[src/rtl/alu_input_ctrl_if.sv]
// Operator-side bus between board buttons/switches and the ALU register stage.
// Handshake: the stage has no back-pressure. A strobe is valid for exactly one cycle, and data_in is sampled on the rising edge that closes that cycle.
interface alu_input_ctrl_if #(
  parameter int N = 16
);
  logic         btn_enter;
  logic         btn_undo;
  logic [N-1:0] sw;
  logic [N-1:0] data_in;
  logic         load_A;
  logic         load_B;
  logic         load_Op;
  logic         updateRes;
  logic [3:0]   state_led;

  modport master (
    output btn_enter, btn_undo, sw,
    input  data_in, load_A, load_B, load_Op, updateRes, state_led
  );

  modport slave (
    input  btn_enter, btn_undo, sw,
    output data_in, load_A, load_B, load_Op, updateRes, state_led
  );
endinterface

[src/rtl/alu_input_ctrl.sv]
// Debounces the Enter and Undo buttons and steps the operand A -> B -> opcode -> result sequence,
// issuing one-cycle load strobes to the ALU register stage.
module alu_input_ctrl #(
  parameter int N         = 16,
  parameter int DB_CYCLES = 500000
) (
  input  logic             clk,
  input  logic             reset,
  alu_input_ctrl_if.slave  bus
);

  localparam int CW = $clog2(DB_CYCLES + 1);

  typedef enum logic [1:0] {S_A, S_B, S_OP, S_RES} state_t;

  // Bit 0 is Enter and bit 1 is Undo throughout the conditioning path.
  logic [1:0]    btn_raw;
  logic [1:0]    sync1_q;
  logic [1:0]    sync2_q;
  logic [1:0]    stable_q;
  logic [1:0]    stable_dly_q;
  logic [CW-1:0] cnt_q [2];
  logic [1:0]    press;
  logic          enter_go;
  logic          undo_go;

  state_t        state_q;
  state_t        state_d;
  logic          res_entry_q;
  logic [3:0]    led_q;
  logic [N-1:0]  sw_w;

  assign btn_raw = {bus.btn_undo, bus.btn_enter};

  always_ff @(posedge clk or posedge reset) begin
    if (reset) begin
      sync1_q      <= '0;
      sync2_q      <= '0;
      stable_q     <= '0;
      stable_dly_q <= '0;
      for (int i = 0; i < 2; i++) cnt_q[i] <= '0;
    end else begin
      sync1_q      <= btn_raw;
      sync2_q      <= sync1_q;
      stable_dly_q <= stable_q;
      // A mismatch must persist for DB_CYCLES consecutive cycles before it is accepted.
      for (int i = 0; i < 2; i++) begin
        if (sync2_q[i] == stable_q[i]) begin
          cnt_q[i] <= '0;
        end else if (cnt_q[i] == CW'(DB_CYCLES - 1)) begin
          stable_q[i] <= sync2_q[i];
          cnt_q[i]    <= '0;
        end else begin
          cnt_q[i] <= cnt_q[i] + 1'b1;
        end
      end
    end
  end

  assign press    = stable_q & ~stable_dly_q;
  assign enter_go = press[0] & ~press[1];
  assign undo_go  = press[1] & ~press[0];

  always_comb begin
    state_d = state_q;
    case (state_q)
      S_A:   if (enter_go) state_d = S_B;
      S_B:   if (enter_go) state_d = S_OP;  else if (undo_go) state_d = S_A;
      S_OP:  if (enter_go) state_d = S_RES; else if (undo_go) state_d = S_B;
      S_RES: if (enter_go) state_d = S_A;   else if (undo_go) state_d = S_OP;
      default: state_d = S_A;
    endcase
  end

  function automatic logic [3:0] led_of(input state_t s);
    case (s)
      S_A:     led_of = 4'b0001;
      S_B:     led_of = 4'b0010;
      S_OP:    led_of = 4'b0100;
      S_RES:   led_of = 4'b1000;
      default: led_of = 4'b0001;
    endcase
  endfunction

  always_ff @(posedge clk or posedge reset) begin
    if (reset) begin
      state_q     <= S_A;
      res_entry_q <= 1'b0;
      led_q       <= 4'b0001;
    end else begin
      state_q     <= state_d;
      // S_RES is only reachable from S_OP via Enter, so this marks its entry cycle.
      res_entry_q <= (state_q == S_OP) && enter_go;
      led_q       <= led_of(state_d);
    end
  end

  assign sw_w          = bus.sw;
  assign bus.data_in   = sw_w;
  assign bus.load_A    = (state_q == S_A)  && enter_go;
  assign bus.load_B    = (state_q == S_B)  && enter_go;
  assign bus.load_Op   = (state_q == S_OP) && enter_go;
  assign bus.updateRes = res_entry_q;
  assign bus.state_led = led_q;

endmodule

[src/flat_wrapper.sv]
// flat-port wrapper written by rule: the top's interface ports become plain ports
module alu_input_ctrl_flat 
#(
  parameter int N         = 16,
  parameter int DB_CYCLES = 500000
)
  (clk, reset, bus_btn_enter, bus_btn_undo, bus_sw, bus_data_in, bus_load_A, bus_load_B, bus_load_Op, bus_updateRes, bus_state_led);
  alu_input_ctrl_if #(.N(N)) bus_i ();
  input  logic clk;
  input  logic reset;
  input wire logic [$bits(bus_i.btn_enter)-1:0] bus_btn_enter;
  input wire logic [$bits(bus_i.btn_undo)-1:0] bus_btn_undo;
  input wire logic [$bits(bus_i.sw)-1:0] bus_sw;
  output wire logic [$bits(bus_i.data_in)-1:0] bus_data_in;
  output wire logic [$bits(bus_i.load_A)-1:0] bus_load_A;
  output wire logic [$bits(bus_i.load_B)-1:0] bus_load_B;
  output wire logic [$bits(bus_i.load_Op)-1:0] bus_load_Op;
  output wire logic [$bits(bus_i.updateRes)-1:0] bus_updateRes;
  output wire logic [$bits(bus_i.state_led)-1:0] bus_state_led;
  assign bus_i.btn_enter = bus_btn_enter;
  assign bus_i.btn_undo = bus_btn_undo;
  assign bus_i.sw = bus_sw;
  assign bus_data_in = bus_i.data_in;
  assign bus_load_A = bus_i.load_A;
  assign bus_load_B = bus_i.load_B;
  assign bus_load_Op = bus_i.load_Op;
  assign bus_updateRes = bus_i.updateRes;
  assign bus_state_led = bus_i.state_led;
  alu_input_ctrl #(.N(N), .DB_CYCLES(DB_CYCLES)) u_core (.clk(clk), .reset(reset), .bus(bus_i));
endmodule
[config.mk]
export PLATFORM = asap7
export DESIGN_NAME = alu_input_ctrl_flat
export DESIGN_NICKNAME = d
export VERILOG_FILES = /design/src/rtl/alu_input_ctrl_if.sv /design/src/rtl/alu_input_ctrl.sv /design/src/flat_wrapper.sv
export SDC_FILE = /design/constraint.sdc
export NUM_CORES = 1
export LEC_CHECK = 0
export BUFFER_PORTS_ARGS = -buffer_cell BUFx3_ASAP7_75t_R
export CAP_MARGIN = 15
export CORE_AREA = 1.2 1.2 7.8 14.4
export CORNER = TC
export CTS_CLUSTER_DIAMETER = 8
export DETAILED_ROUTE_END_ITERATION = 12
export DIE_AREA = 0 0 9 15.6
export HOLD_SLACK_MARGIN = 6.0
export PLACE_DENSITY = 0.77
export SYNTH_ARGS = -nofsm -noshare
export SYNTH_HDL_FRONTEND = slang
export SYNTH_SLANG_ARGS = --single-unit
[constraint.sdc]
# times in ps, capacitances in fF
create_clock -name clk -period 360 [get_ports clk]
set_clock_uncertainty 10 [all_clocks]
set_input_delay 108 -clock clk [delete_from_list [all_inputs] [get_ports clk]]
set_output_delay 108 -clock clk [all_outputs]
set_load 5 [all_outputs]
# After elaboration in Yosys (flattened, before gate mapping)
# Cells that the tools add are included.
dict set report totals {
  reg_bits 53
  inputBits 20
  out_inout_bits 24
  wordCells 50
}
dict set report classes {
  addsub 2
  n_eq_ne 10
  muxes 13
  bitwise 8
  reduce_logical 7
}
# cell count
set ops {}
lappend ops {{$mux 19} 4}
lappend ops {{$add 19x1->19 const B} 2}
lappend ops {{$eq 19x19->1 const B} 2}
lappend ops {{$pmux 4 s4} 1}
lappend ops {{$mux 2} 7}
lappend ops {{$eq 2x2->1 const B} 4}
lappend ops {{$pmux 2 s4} 1}
lappend ops {{$eq 2x1->1 const B} 2}
lappend ops {{$logic_not 2->1} 2}
lappend ops {{$not 1->1} 4}
lappend ops {{$reduce_and 2->1} 2}
lappend ops {{$logic_and 1x1->1} 3}
lappend ops {{$and 1x1->1} 2}
lappend ops {{$and 2x2->2} 1}
lappend ops {{$eq 1x1->1} 2}
lappend ops {{$not 2->2} 1}

# Longest topological paths before layout
# Gate-level depths: netlist of run 1.
dict set report logic_depth {
  depth_word 9
  mapped_depth 7
  depth_no_buf 6
}

# Worst setup path before layout of run 1
# No wires, ideal clock.
dict set report synth_timing {
  path_type {flip-flop to flip-flop}
  startpoint {reg u_core.cnt_q[0] in the netlist's numbering}
  endpoint {reg u_core.cnt_q[18] in the netlist's numbering}
  setup_ps 18.7
  arrival_ps 289.9
  required_ps 331.3
  slack_ps 41.4
  path_stages_with_launch 7
  path_buffers 1
  period_less_slack_ps 318.6
  cell_sequence {DFFASRHQNx1 -> OR5x1 -> OR4x1 -> BUFx6f -> OR3x1 -> XOR2x2 -> AND2x2}
}
dict set report synth_between {
  elab_chain_cells 3
  elab_cells_between_ends 4
  cone_classes {add/sub (1); eq/ne (1); mux (2)}
}
# element line
set synth_rtl {}
lappend synth_rtl {{start, declared} alu_input_ctrl.sv:22} ;# logic [CW-1:0] cnt_q [2];
lappend synth_rtl {{start signal, assigned by index} alu_input_ctrl.sv:54} ;# cnt_q[i] <= cnt_q[i] + 1'b1;
lappend synth_rtl {{$add 19x1->19 or $eq 19x19->1 (tied branches)} {alu_input_ctrl.sv:54, alu_input_ctrl.sv:50}}
lappend synth_rtl {{$mux 19 *} alu_input_ctrl.sv:50} ;# end else if (cnt_q[i] == CW'(DB_CYCLES - 1)) begin
lappend synth_rtl {{$mux 19 *} alu_input_ctrl.sv:48} ;# if (sync2_q[i] == stable_q[i]) begin
# Mark *: on every way between the ends. The rest lies on a longest branch, timed or not.
# A chain may end at the register's enable or synchronous reset.

# Worst setup path in the final report of run 1
dict set report layout_timing {
  startpoint {reg u_core.stable_q[0]}
  endpoint {out bus_load_Op}
}
dict set report layout_between {
  elab_chain_cells 3
}
# element line
set layout_rtl {}
lappend layout_rtl {{start, declared} alu_input_ctrl.sv:20} ;# logic [1:0] stable_q;
lappend layout_rtl {{start signal, assigned by index} alu_input_ctrl.sv:51} ;# stable_q[i] <= sync2_q[i];
lappend layout_rtl {{$and 2x2->2} alu_input_ctrl.sv:60} ;# assign press = stable_q & ~stable_dly_q;
lappend layout_rtl {{$and 1x1->1} alu_input_ctrl.sv:61} ;# assign enter_go = press[0] & ~press[1];
lappend layout_rtl {{$logic_and 1x1->1} alu_input_ctrl.sv:102} ;# assign bus.load_Op = (state_q == S_OP) && enter_go;
lappend layout_rtl {{end, declared} flat_wrapper.sv:17} ;# output wire logic [$bits(bus_i.load_Op)-1:0] bus_load_Op;
# No other way between the ends.

==> results of run 1 <==
## cell type report
cell class                      count  area (µm²)
Multi-Input combinational cell    146        14.2
Clock buffer                        6       0.583
Tie cell                           53        2.32
Timing Repair Buffer               17        1.55
Sequential cell                    53        20.1
Tap cell                           96        2.80
Clock inverter                      2       0.175
Fill cell                         436        41.9
Inverter                           23        1.05
## cell usage after synthesis
cell         instances  area share
AND2x2              11       0.026
AND3x1              29       0.069
AND3x2               1      0.0028
AND4x1               7       0.019
AND5x1               1      0.0032
AO21x1               2      0.0047
BUFx2               19       0.037
BUFx3                2      0.0047
BUFx6f               1      0.0039
DFFASRHQNx1         53        0.54
INVx1               23       0.027
NAND2x1             32       0.076
NOR2x1               4      0.0095
OA211x2              3      0.0095
OA21x2               3      0.0083
OAI21x1              5       0.016
OR2x2               11       0.026
OR3x1               13       0.031
OR4x1               12       0.033
OR5x1                3      0.0095
TIEHIx1              1      0.0012
XNOR2x1              2      0.0095
XNOR2x2              1      0.0043
XOR2x2               6       0.026
## metal layers
layer | share of wire | track usage | wire (µm)
M7 | 0 | 0 | 0
M2 | 0.30 | 0.0874 | 164
M6 | 0.0019 | 0.00237 | 1
M4 | 0.052 | 0.0161 | 28
M3 | 0.60 | 0.118 | 326
M5 | 0.037 | 0.0210 | 20
## power groups by stage
| stage | Combinational [mW] | Clock, mW | Sequential [mW] |
|---|---|---|---|
| final | 0.0155 | 0.0859 | 0.105 |
| after global routing | 0.0167 | 0.0921 | 0.105 |
| after CTS | 0.0154 | 0.0879 | 0.105 |
| after detailed placement | 0.0153 | 0 | 0.108 |
| after global placement | 0.0153 | 0 | 0.108 |
| after floorplan | 0.0210 | 0 | 0.108 |
## worst register-to-register path: cells and delay by family (launching register included)
family | cells | stage delay (ps)
DFF | 1 | 80
and+or+nand+nor | 4 | 203
AOI/OAI and AO/OA | 1 | 16
## sequential cells by signal (all words and copies together) (netlist names)
register / count
u_core.sync1_q: 2
u_core.bus.state_led: 4
u_core.sync2_q: 2
u_core.stable_dly_q: 2
u_core.state_q: 2
u_core.bus.updateRes: 1
u_core.stable_q: 2
u_core.cnt_q: 38
## path summary, 6_finish.rpt
path / startpoint / to / slack [ps] / cells after the start
max: u_core.stable_q[0] / bus_load_Op / 8 / 4
min: bus_btn_enter / u_core.sync1_q[0] / 34 / 1
max reg2reg: u_core.cnt_q[0] / u_core.cnt_q[15] / 33 / 5
min reg2reg: u_core.sync1_q[1] / u_core.sync2_q[1] / 35 / 1
max in group asynchronous: reset / u_core.cnt_q[22] / 204 / 3
min in group asynchronous: reset / u_core.bus.updateRes / 52 / 2
## repair_timing
item | 4_1_cts | 5_1_grt
setup buffers | 2 | 1
setup endpoints to repair | 3 | 3
gates resized for setup | 1 | 2
## cell families (layout without fill, tap and decap cells)
kind of cell | Yosys count | in the layout | share of synthesized area
AND/OR/NAND/NOR | 124 | 124 | 0.304
flip-flops | 53 | 53 | 0.543
buffers and inverters | 45 | 48 | 0.0733
AO/OA/AOI/OAI | 13 | 13 | 0.0382
XOR/XNOR | 9 | 9 | 0.0398
other | 1 | 53 | 0.00118
## placed cells by master, fill, tap and decap left out, types with 4 or more instances in the layout
cell,count
INVx1,20
NAND2x1,31
AND4x1,7
XOR2x2,6
TIEHIx1,53
OR4x1,12
AND2x2,11
OAI21x1,5
NOR2x1,4
BUFx3,16
OR3x1,13
OR2x2,11
AND3x1,29
DFFASRHQNx1,53
BUFx4,5
## per-stage QoR
step	total power, mW	util	setup slack (ps)
final	0.206	0.505	8.37
after global routing	0.214	0.505	1.54
after CTS	0.208	0.503	1.49
after detailed placement	0.124	0.492	39.8
after global placement	0.123	0.492	41.6
after floorplan	0.129	-	38.4
==> impl_metrics.json, run 1 <==
{
  "core_region_area_um2": 84.7,
  "die_x_um": 9,
  "grt_overflow": 0,
  "clkPwrFrac": 0.417,
  "wl_per_cell_um": 1.36,
  "cp.arrival_ps": 234,
  "path_cells": "INVx2 > AND2x2 > AND4x1 > BUFx3",
  "grt_use_total": 0.0508,
  "drcViolationCount": 0,
  "portBuffers": 11,
  "hp-class": "input pin to flip-flop",
  "ant_nets": 0,
  "cp_max_fo": 5,
  "start_kind": "flip-flop",
  "leakagePower_nw": 28.2,
  "drtIter0Drc": 58,
  "required_ps": 242,
  "nets": 319,
  "grt_pass1_vias": 2184,
  "setup_tns_ps": 0,
  "cts.root.buffer_cell": "BUFx4",
  "finalWeightedCongestion": 0.486,
  "dieArea_um2": 140,
  "routed_via_density": 5.68,
  "cts_made_buffers": 5,
  "ios": 44,
  "maxSlewViolCount": 0,
  "combPwrFrac": 0.075,
  "syn-instance-count": 245,
  "p_per_area_nw_per_um2": 4820,
  "slew_headroom": 0.688,
  "dp_hpwl_um": 400,
  "grt_pass1_wl_um": 924,
  "cap_violations": 0,
  "rows": 48,
  "final_cells": 396,
  "cts.path.max_buffers": 2,
  "hold_buffers": 0,
  "finalHoldViolCount": 0,
  "final-setup-viol-count": 0,
  "synthToLayoutAreaGrowth_pct": 15.6,
  "pwr-share-seq": 0.508,
  "wirelength_um": 540,
  "die_h_um": 15.6,
  "rsz0062_at_grt": "no",
  "p_switching_mw": 0.0684,
  "vdd_drop_max_mv": 1.45,
  "cts_sinks": 53,
  "initial_core_util": 0.437,
  "ys_warn_count": 1,
  "num_vias": 2249,
  "firstDrtPassIters": 2,
  "fin_area_um2": 42.8,
  "path_clk_slew_ps": 28,
  "place_area_um2": 41.7,
  "ys_types": 24,
  "period_share": 0.977,
  "placed_cells": 385,
  "clock_latency_ps": 60,
  "slowest_stage": "DFFASRHQNx1",
  "crit_buf_inv": 2,
  "synth_seq_area_share": 0.543,
  "worstMarginPinSlew_ps": 99.8,
  "syn_area_per_cell_um2": 0.151,
  "syn-cell-area_um2": 37.0,
  "tritoncts": "done",
  "grt_max_degree": 32,
  "max_freq_mhz": 2840,
  "h-tree-depth": 2,
  "drive_above_1_share": 0.217,
  "antennaDiodeCount": 0,
  "end_kind": "output pin",
  "final.min_clock_period_ps": 352,
  "slowest_delay_ps": 69,
  "status": "completed",
  "p_int_mw": 0.138,
  "ys_seq_elements": 53,
  "critPathKind": "flip-flop to output pin",
  "holdWs_ps": 33.8,
  "p_sw_frac": 0.332,
  "timing.critical_path.max_delay_family": "flip-flops"
}
No activity file was read; power rests on OpenSTA's default activity.
==> run 2, diff against run 1 <==
Settings changed: CORE_AREA 1.2 1.2 7.8 14.4 to 1 1 7.6 14.2, DIE_AREA 0 0 9 15.6 to 0 0 8.6 15.2, RECOVER_POWER set to 50, SETUP_SLACK_MARGIN set to 2.0.
==> run 2 against run 1 <==
Combinational power fell by 3%. Sequential share of layout area barely moved. Die area fell by 6.9%. Wire length rose by 3.1%. Utilization barely moved. Flip-flop and latch count did not move. Sequential power barely moved. Largest cell class unchanged. Critical path type unchanged. Cell count rose by 0.25%. Global-route usage rose by 0.39 points. Count of clock-buffer cells in the layout rose by 1. Setup slack improved by 2.1 ps. Hold slack improved by 0.11 ps.
==> impl_metrics.json, run 2 (synthesis results as in run 1) <==
{
  "setup_tns_ps": 0,
  "final.min_clock_period_ps": 350,
  "cp_max_fo": 5,
  "period_share": 0.971,
  "path_clk_slew_ps": 29,
  "rsz0062_at_grt": "no",
  "end_kind": "output pin",
  "drtIter0Drc": 48,
  "combPwrFrac": 0.071,
  "worstMarginPinSlew_ps": 195,
  "die_x_um": 8.60,
  "wl_per_cell_um": 1.40,
  "grt_overflow": 0,
  "vdd_drop_max_mv": 1.44,
  "h-tree-depth": 2,
  "dp_hpwl_um": 418,
  "reg2reg_from": "u_core.cnt_q[0]",
  "maxSlewViolCount": 0,
  "fillers": 441,
  "critPathLaunch": "u_core.stable_q[0]",
  "drcViolationCount": 0,
  "cts_sinks": 53,
  "wirelength_um": 557,
  "cts_made_buffers": 5,
  "cap_violations": 0,
  "grt_max_degree": 46,
  "critPathKind": "flip-flop to output pin",
  "r2r_end": "u_core.cnt_q[15]",
  "reg2reg_depth": 5,
  "final_util": 0.505,
  "layout_common_cells": "53 x DFFASRHQNx1, 53 x TIEHIx1, 31 x NAND2x1",
  "status": "completed",
  "grt_pass1_vias": 2152,
  "drive_above_1_share": 0.216,
  "tritoncts": "done",
  "nets": 320,
  "ios": 44,
  "final-setup-viol-count": 0,
  "ff2ff_setup_slack_ps": 32,
  "hp-class": "flip-flop to flip-flop",
  "start_kind": "flip-flop",
  "required_ps": 242,
  "rows": 48,
  "finalWeightedCongestion": 0.530,
  "num_vias": 2214,
  "finalHoldViolCount": 0,
  "routed_via_density": 5.58,
  "slew_headroom": 0.389,
  "clkPwrFrac": 0.432,
  "largest_reg_flops": 38,
  "clock_latency_ps": 59,
  "cp.arrival_ps": 232,
  "firstDrtPassIters": 2,
  "ant_nets": 0,
  "cts.root.buffer_cell": "BUFx4",
  "initial_core_util": 0.437,
  "die_h_um": 15.2,
  "grt_use_total": 0.0547,
  "regMostFlops": "u_core.cnt_q",
  "dieArea_um2": 131,
  "hold_buffers": 0,
  "antennaDiodeCount": 0,
  "max_freq_mhz": 2860,
  "portBuffers": 11,
  "core_region_area_um2": 84.7,
  "p_int_mw": 0.145,
  "hold_path_depth": 1,
  "p_sw_frac": 0.313,
  "p_switching_mw": 0.0660,
  "grt_pass1_wl_um": 917,
  "crit_end": "bus_load_Op",
  "synthToLayoutAreaGrowth_pct": 15.6,
  "cts.path.max_buffers": 2,
  "pwr-share-seq": 0.497,
  "p_per_area_nw_per_um2": 4940,
  "leakagePower_nw": 28.0
}
run 2: cell types whose count changed in the layout (fill, tap and decap cells not counted), sizes merged:
cell	previous run	this run
BUF	23	25
INV	25	24
run 2: metal layers:
layer | track usage | wire, µm | part of all wire | vias up
M3 | 0.139 | 349 | 0.63 | 62
M6 | 0.00147 | 1 | 0.0018 | 0
M4 | 0.0133 | 22 | 0.039 | 44
M5 | 0.0249 | 21 | 0.038 | 6
M2 | 0.0840 | 162 | 0.29 | 1251
M7 | 0 | 0 | 0 | -
M1 | - | - | - | 851
run 2: what timing repair did:
action	4_1_cts	5_1_grt
cloned	0	0
setup buffers	2	2
setup endpoints to repair	3	3
gates resized for setup	1	2
run 2: cell type report:
cell class	count	area, µm²	area share
flip-flops and latches	53	20.1	0.470
clock buffers	7	0.758	0.0177
inverters	23	1.04	0.0242
tie cells	53	2.32	0.0542
clock inverters	1	0.0729	0.00171
well taps	96	2.80	0.0655
repair buffers	18	1.47	0.0344
multi-input cells	146	14.2	0.332
run 2: per-stage QoR:
step	hold slack [ps]	setup slack, ps	cells	area [µm²]	total power [mW]
floorplan	36.6	38.4	297	39.3	0.129
global placement	37.0	42.1	385	41.7	0.123
detailed placement	37.5	36.5	385	41.7	0.124
CTS	32.9	4.41	395	42.7	0.213
global route	33.4	2.95	397	42.7	0.218
finish	33.9	10.5	397	42.7	0.211
run 2: critical path, cell delays in order, from the launching register on:
cell and delay [ps]:
DFFASRHQNx1 69, INVx2 13, AND2x2 27, AND4x1 36, BUFx3 26
run 2: worst min path at each step:
stage                            from           endpoint  slack, ps
floorplan           u_core.sync1_q[0]  u_core.sync2_q[0]         37
global placement    u_core.sync1_q[1]  u_core.sync2_q[1]         37
detailed placement  u_core.sync1_q[1]  u_core.sync2_q[1]         37
CTS                 u_core.sync1_q[1]  u_core.sync2_q[1]         33
global route             bus_btn_undo  u_core.sync1_q[1]         33
finish              u_core.sync1_q[1]  u_core.sync2_q[1]         34
run 2: power groups by stage:
| stage | sequential (mW) | clock, mW | combinational [mW] |
|---|---|---|---|
| after detailed placement | 0.108 | 0 | 0.0153 |
| after CTS | 0.105 | 0.0928 | 0.0154 |
| after global placement | 0.108 | 0 | 0.0153 |
| after global routing | 0.105 | 0.0974 | 0.0160 |
| final | 0.105 | 0.0913 | 0.0150 |
| after floorplan | 0.108 | 0 | 0.0210 |
==> run 3, diff against run 2 <==
--- a/config.mk
+++ b/config.mk
@@ -7,5 +7,6 @@
 export LEC_CHECK = 0
+export ABC_AREA = 1
 export BUFFER_PORTS_ARGS = -buffer_cell BUFx3_ASAP7_75t_R
 export CAP_MARGIN = 15
-export CORE_AREA = 1 1 7.6 14.2
+export CORE_AREA = 1.5 1.5 9 16.5
 export CORNER = TC
@@ -13,3 +14,3 @@
 export DETAILED_ROUTE_END_ITERATION = 12
-export DIE_AREA = 0 0 8.6 15.2
+export DIE_AREA = 0 0 10.5 18
 export HOLD_SLACK_MARGIN = 6.0
==> constraint.sdc (replaced) <==
# times in ps, capacitances in fF
create_clock -name clk -period 360 [get_ports clk]
set_clock_uncertainty 10 [all_clocks]
set_input_delay 36 -clock clk [delete_from_list [all_inputs] [get_ports clk]]
set_output_delay 36 -clock clk [all_outputs]
set_load 5 [all_outputs]
==> run 3 against run 2 <==
Sequential share of layout area shrank 10 points. Power grew 0.86%. Sequential power is essentially flat. Flip-flop and latch count is the same. Highest routed layer is now M5. Largest power group unchanged. Critical path depth grew 3.
==> impl_metrics.json, run 3 <==
{
  "ff2ff_setup_slack_ps": 88,
  "cts_made_buffers": 5,
  "synthFlopType": "DFFASRHQNx1",
  "wl_per_cell_um": 1.51,
  "syn-cell-area_um2": 48.6,
  "start_kind": "flip-flop",
  "ys_warn_count": 1,
  "synth_most_common_cell": "DFFASRHQNx1",
  "drtIter0Drc": 75,
  "rsz0062_at_grt": "no",
  "grt_use_total": 0.0536,
  "reg2reg_from": "u_core.cnt_q[30]",
  "end_kind": "output pin",
  "r2r_end": "u_core.cnt_q[37]",
  "regMostFlops": "u_core.cnt_q",
  "drive_above_1_share": 0.220,
  "antennaDiodeCount": 0,
  "max_freq_mhz": 3220,
  "grt_pass1_wl_mm": 1.31,
  "synth-async-reset-ratio": 1.00,
  "cp.arrival_ps": 265,
  "fillers": 557,
  "finalWeightedCongestion": 0.582,
  "die_h_um": 18,
  "tritoncts": "done",
  "worstHoldStart": "bus_btn_undo",
  "leakagePower_nw": 36.1,
  "drcViolationCount": 0,
  "syn-instance-count": 356,
  "ys_seq_elements": 53,
  "h-tree-depth": 2,
  "core_region_area_um2": 111,
  "syn_area_per_cell_um2": 0.136,
  "synth_top_cell_by_area": "DFFASRHQNx1",
  "dp_hpwl_um": 652,
  "ant_nets": 0,
  "period_share": 0.863,
  "vdd_drop_max_mv": 1.74,
  "die_x_um": 10.5,
  "setup_tns_ps": 0,
  "hold_buffers": 10,
  "ys_types": 33,
  "hold_path_end": "u_core.sync1_q[1]",
  "finalHoldViolCount": 0,
  "layout_common_cells": "53 x DFFASRHQNx1, 53 x TIEHIx1, 49 x NAND2x1",
  "synth_commonest_cells": "53 x DFFASRHQNx1, 49 x NAND2x1, 47 x INVx1",
  "reg2reg_depth": 6,
  "cts_sinks": 53,
  "p_per_area_nw_per_um2": 3870,
  "cap_violations": 0,
  "synth_seq_area_share": 0.414,
  "cts.root.buffer_cell": "BUFx4",
  "dieArea_um2": 189,
  "required_ps": 314,
  "initial_core_util": 0.439,
  "regArea_um2": 20.1,
  "final_util": 0.497,
  "grt_pass1_vias": 2915,
  "status": "completed",
  "ctsResizeCount": 0,
  "final-setup-viol-count": 0,
  "hp-class": "input pin to flip-flop",
  "yosysTopAreaCellShare": 0.414,
  "critPathKind": "flip-flop to output pin",
  "multi_input_area_um2": 24.1,
  "path_clk_slew_ps": 32,
  "num_vias": 2960,
  "hold_path_depth": 4,
  "firstDrtPassIters": 2,
  "final.min_clock_period_ps": 311,
  "largest_reg_flops": 38,
  "postCtsSetupBuffers": 0,
  "slew_headroom": 0.433,
  "wirelength_um": 801,
  "cp_max_fo": 5,
  "nets": 438,
  "portBuffers": 11,
  "synth.top_cells.by_area": "DFFASRHQNx1 41%, NAND2x1 8.8%, NOR2x1 8.1%",
  "maxSlewViolCount": 0,
  "synthToLayoutAreaGrowth_pct": 13.2,
  "ios": 44,
  "clock_latency_ps": 61,
  "worstMarginPinSlew_ps": 182,
  "routed_via_density": 5.60,
  "rows": 55,
  "grt_max_degree": 40,
  "cts.path.max_buffers": 2,
  "grt_overflow": 0
}
-- run 3: changes by cell type in the layout (fill, tap and decap cells not counted), sizes merged, moves of 11 or more --
cell | before | now
OR3 | 13 | 1
AOI21 | 0 | 14
NOR2 | 4 | 59
AO21 | 2 | 13
NAND2 | 32 | 59
INV | 24 | 59
OR2 | 11 | 0
-- run 3: area by class of cell --
type / instances / area share
clock buffers: 6 / 0.0106
clock inverters: 2 / 0.00318
inverters: 57 / 0.0493
multi-input cells: 225 / 0.438
flip-flops and latches: 53 / 0.366
well taps: 110 / 0.0584
tie cells: 53 / 0.0422
repair buffers: 23 / 0.0329
-- run 3: kinds of logic after synthesis --
logic type             count (synthesis)  share of synthesized area
flip-flops                            53                      0.414
AND/OR/NAND/NOR                      181                      0.392
XOR/XNOR                               7                     0.0234
other                                  1                   0.000901
AO/OA/AOI/OAI                         37                     0.0808
buffers and inverters                 77                     0.0895
-- run 3: worst max-delay path, stage by stage, from the launching register on --
cell and delay [ps]:
DFFASRHQNx1 80, INVx4 17, NAND2x2 11, NAND2x2 23, NOR2x2 18, NAND2x2 19
INVx5 11, BUFx3 24
-- run 3: routing by layer --
layer	global-route usage	routed length (µm)
M5	0.0230	39
M4	0.00873	36
M3	0.134	495
M6	0	0
M2	0.0891	230
M7	0	0
-- run 3: worst max path at each step --
stage / from / slack [ps] / depth (start not counted) / endpoint
finish: u_core.stable_q[1] / 49 / 7 / bus_load_A
global placement: u_core.cnt_q[30] / 93 / 6 / u_core.cnt_q[36]
detailed placement: u_core.cnt_q[30] / 93 / 6 / u_core.cnt_q[36]
floorplan: u_core.cnt_q[19] / 109 / 6 / u_core.cnt_q[27]
global route: u_core.stable_q[1] / 39 / 7 / bus_load_A
CTS: u_core.stable_q[1] / 46 / 7 / bus_load_A
-- run 3: power by group --
part	total (mW)	leakage, nW	switching, mW	internal (mW)
sequential	0.105	7.75	0.00312	0.102
clock	0.0887	0.870	0.0576	0.0311
combinational	0.0192	27.5	0.0140	0.00518
-- run 3: metrics by stage --
stage | power [mW] | setup WS [ps] | hold WS [ps] | instance area (µm²) | instances
floorplan | 0.131 | 109 | 15.6 | 50.8 | 408
global placement | 0.126 | 92.8 | 30.0 | 53.6 | 511
detailed placement | 0.126 | 92.6 | 30.1 | 53.6 | 511
CTS | 0.215 | 46.4 | 9.89 | 55.1 | 529
global route | 0.221 | 38.6 | 7.95 | 55.0 | 529
finish | 0.213 | 49.4 | 11.1 | 55.0 | 529
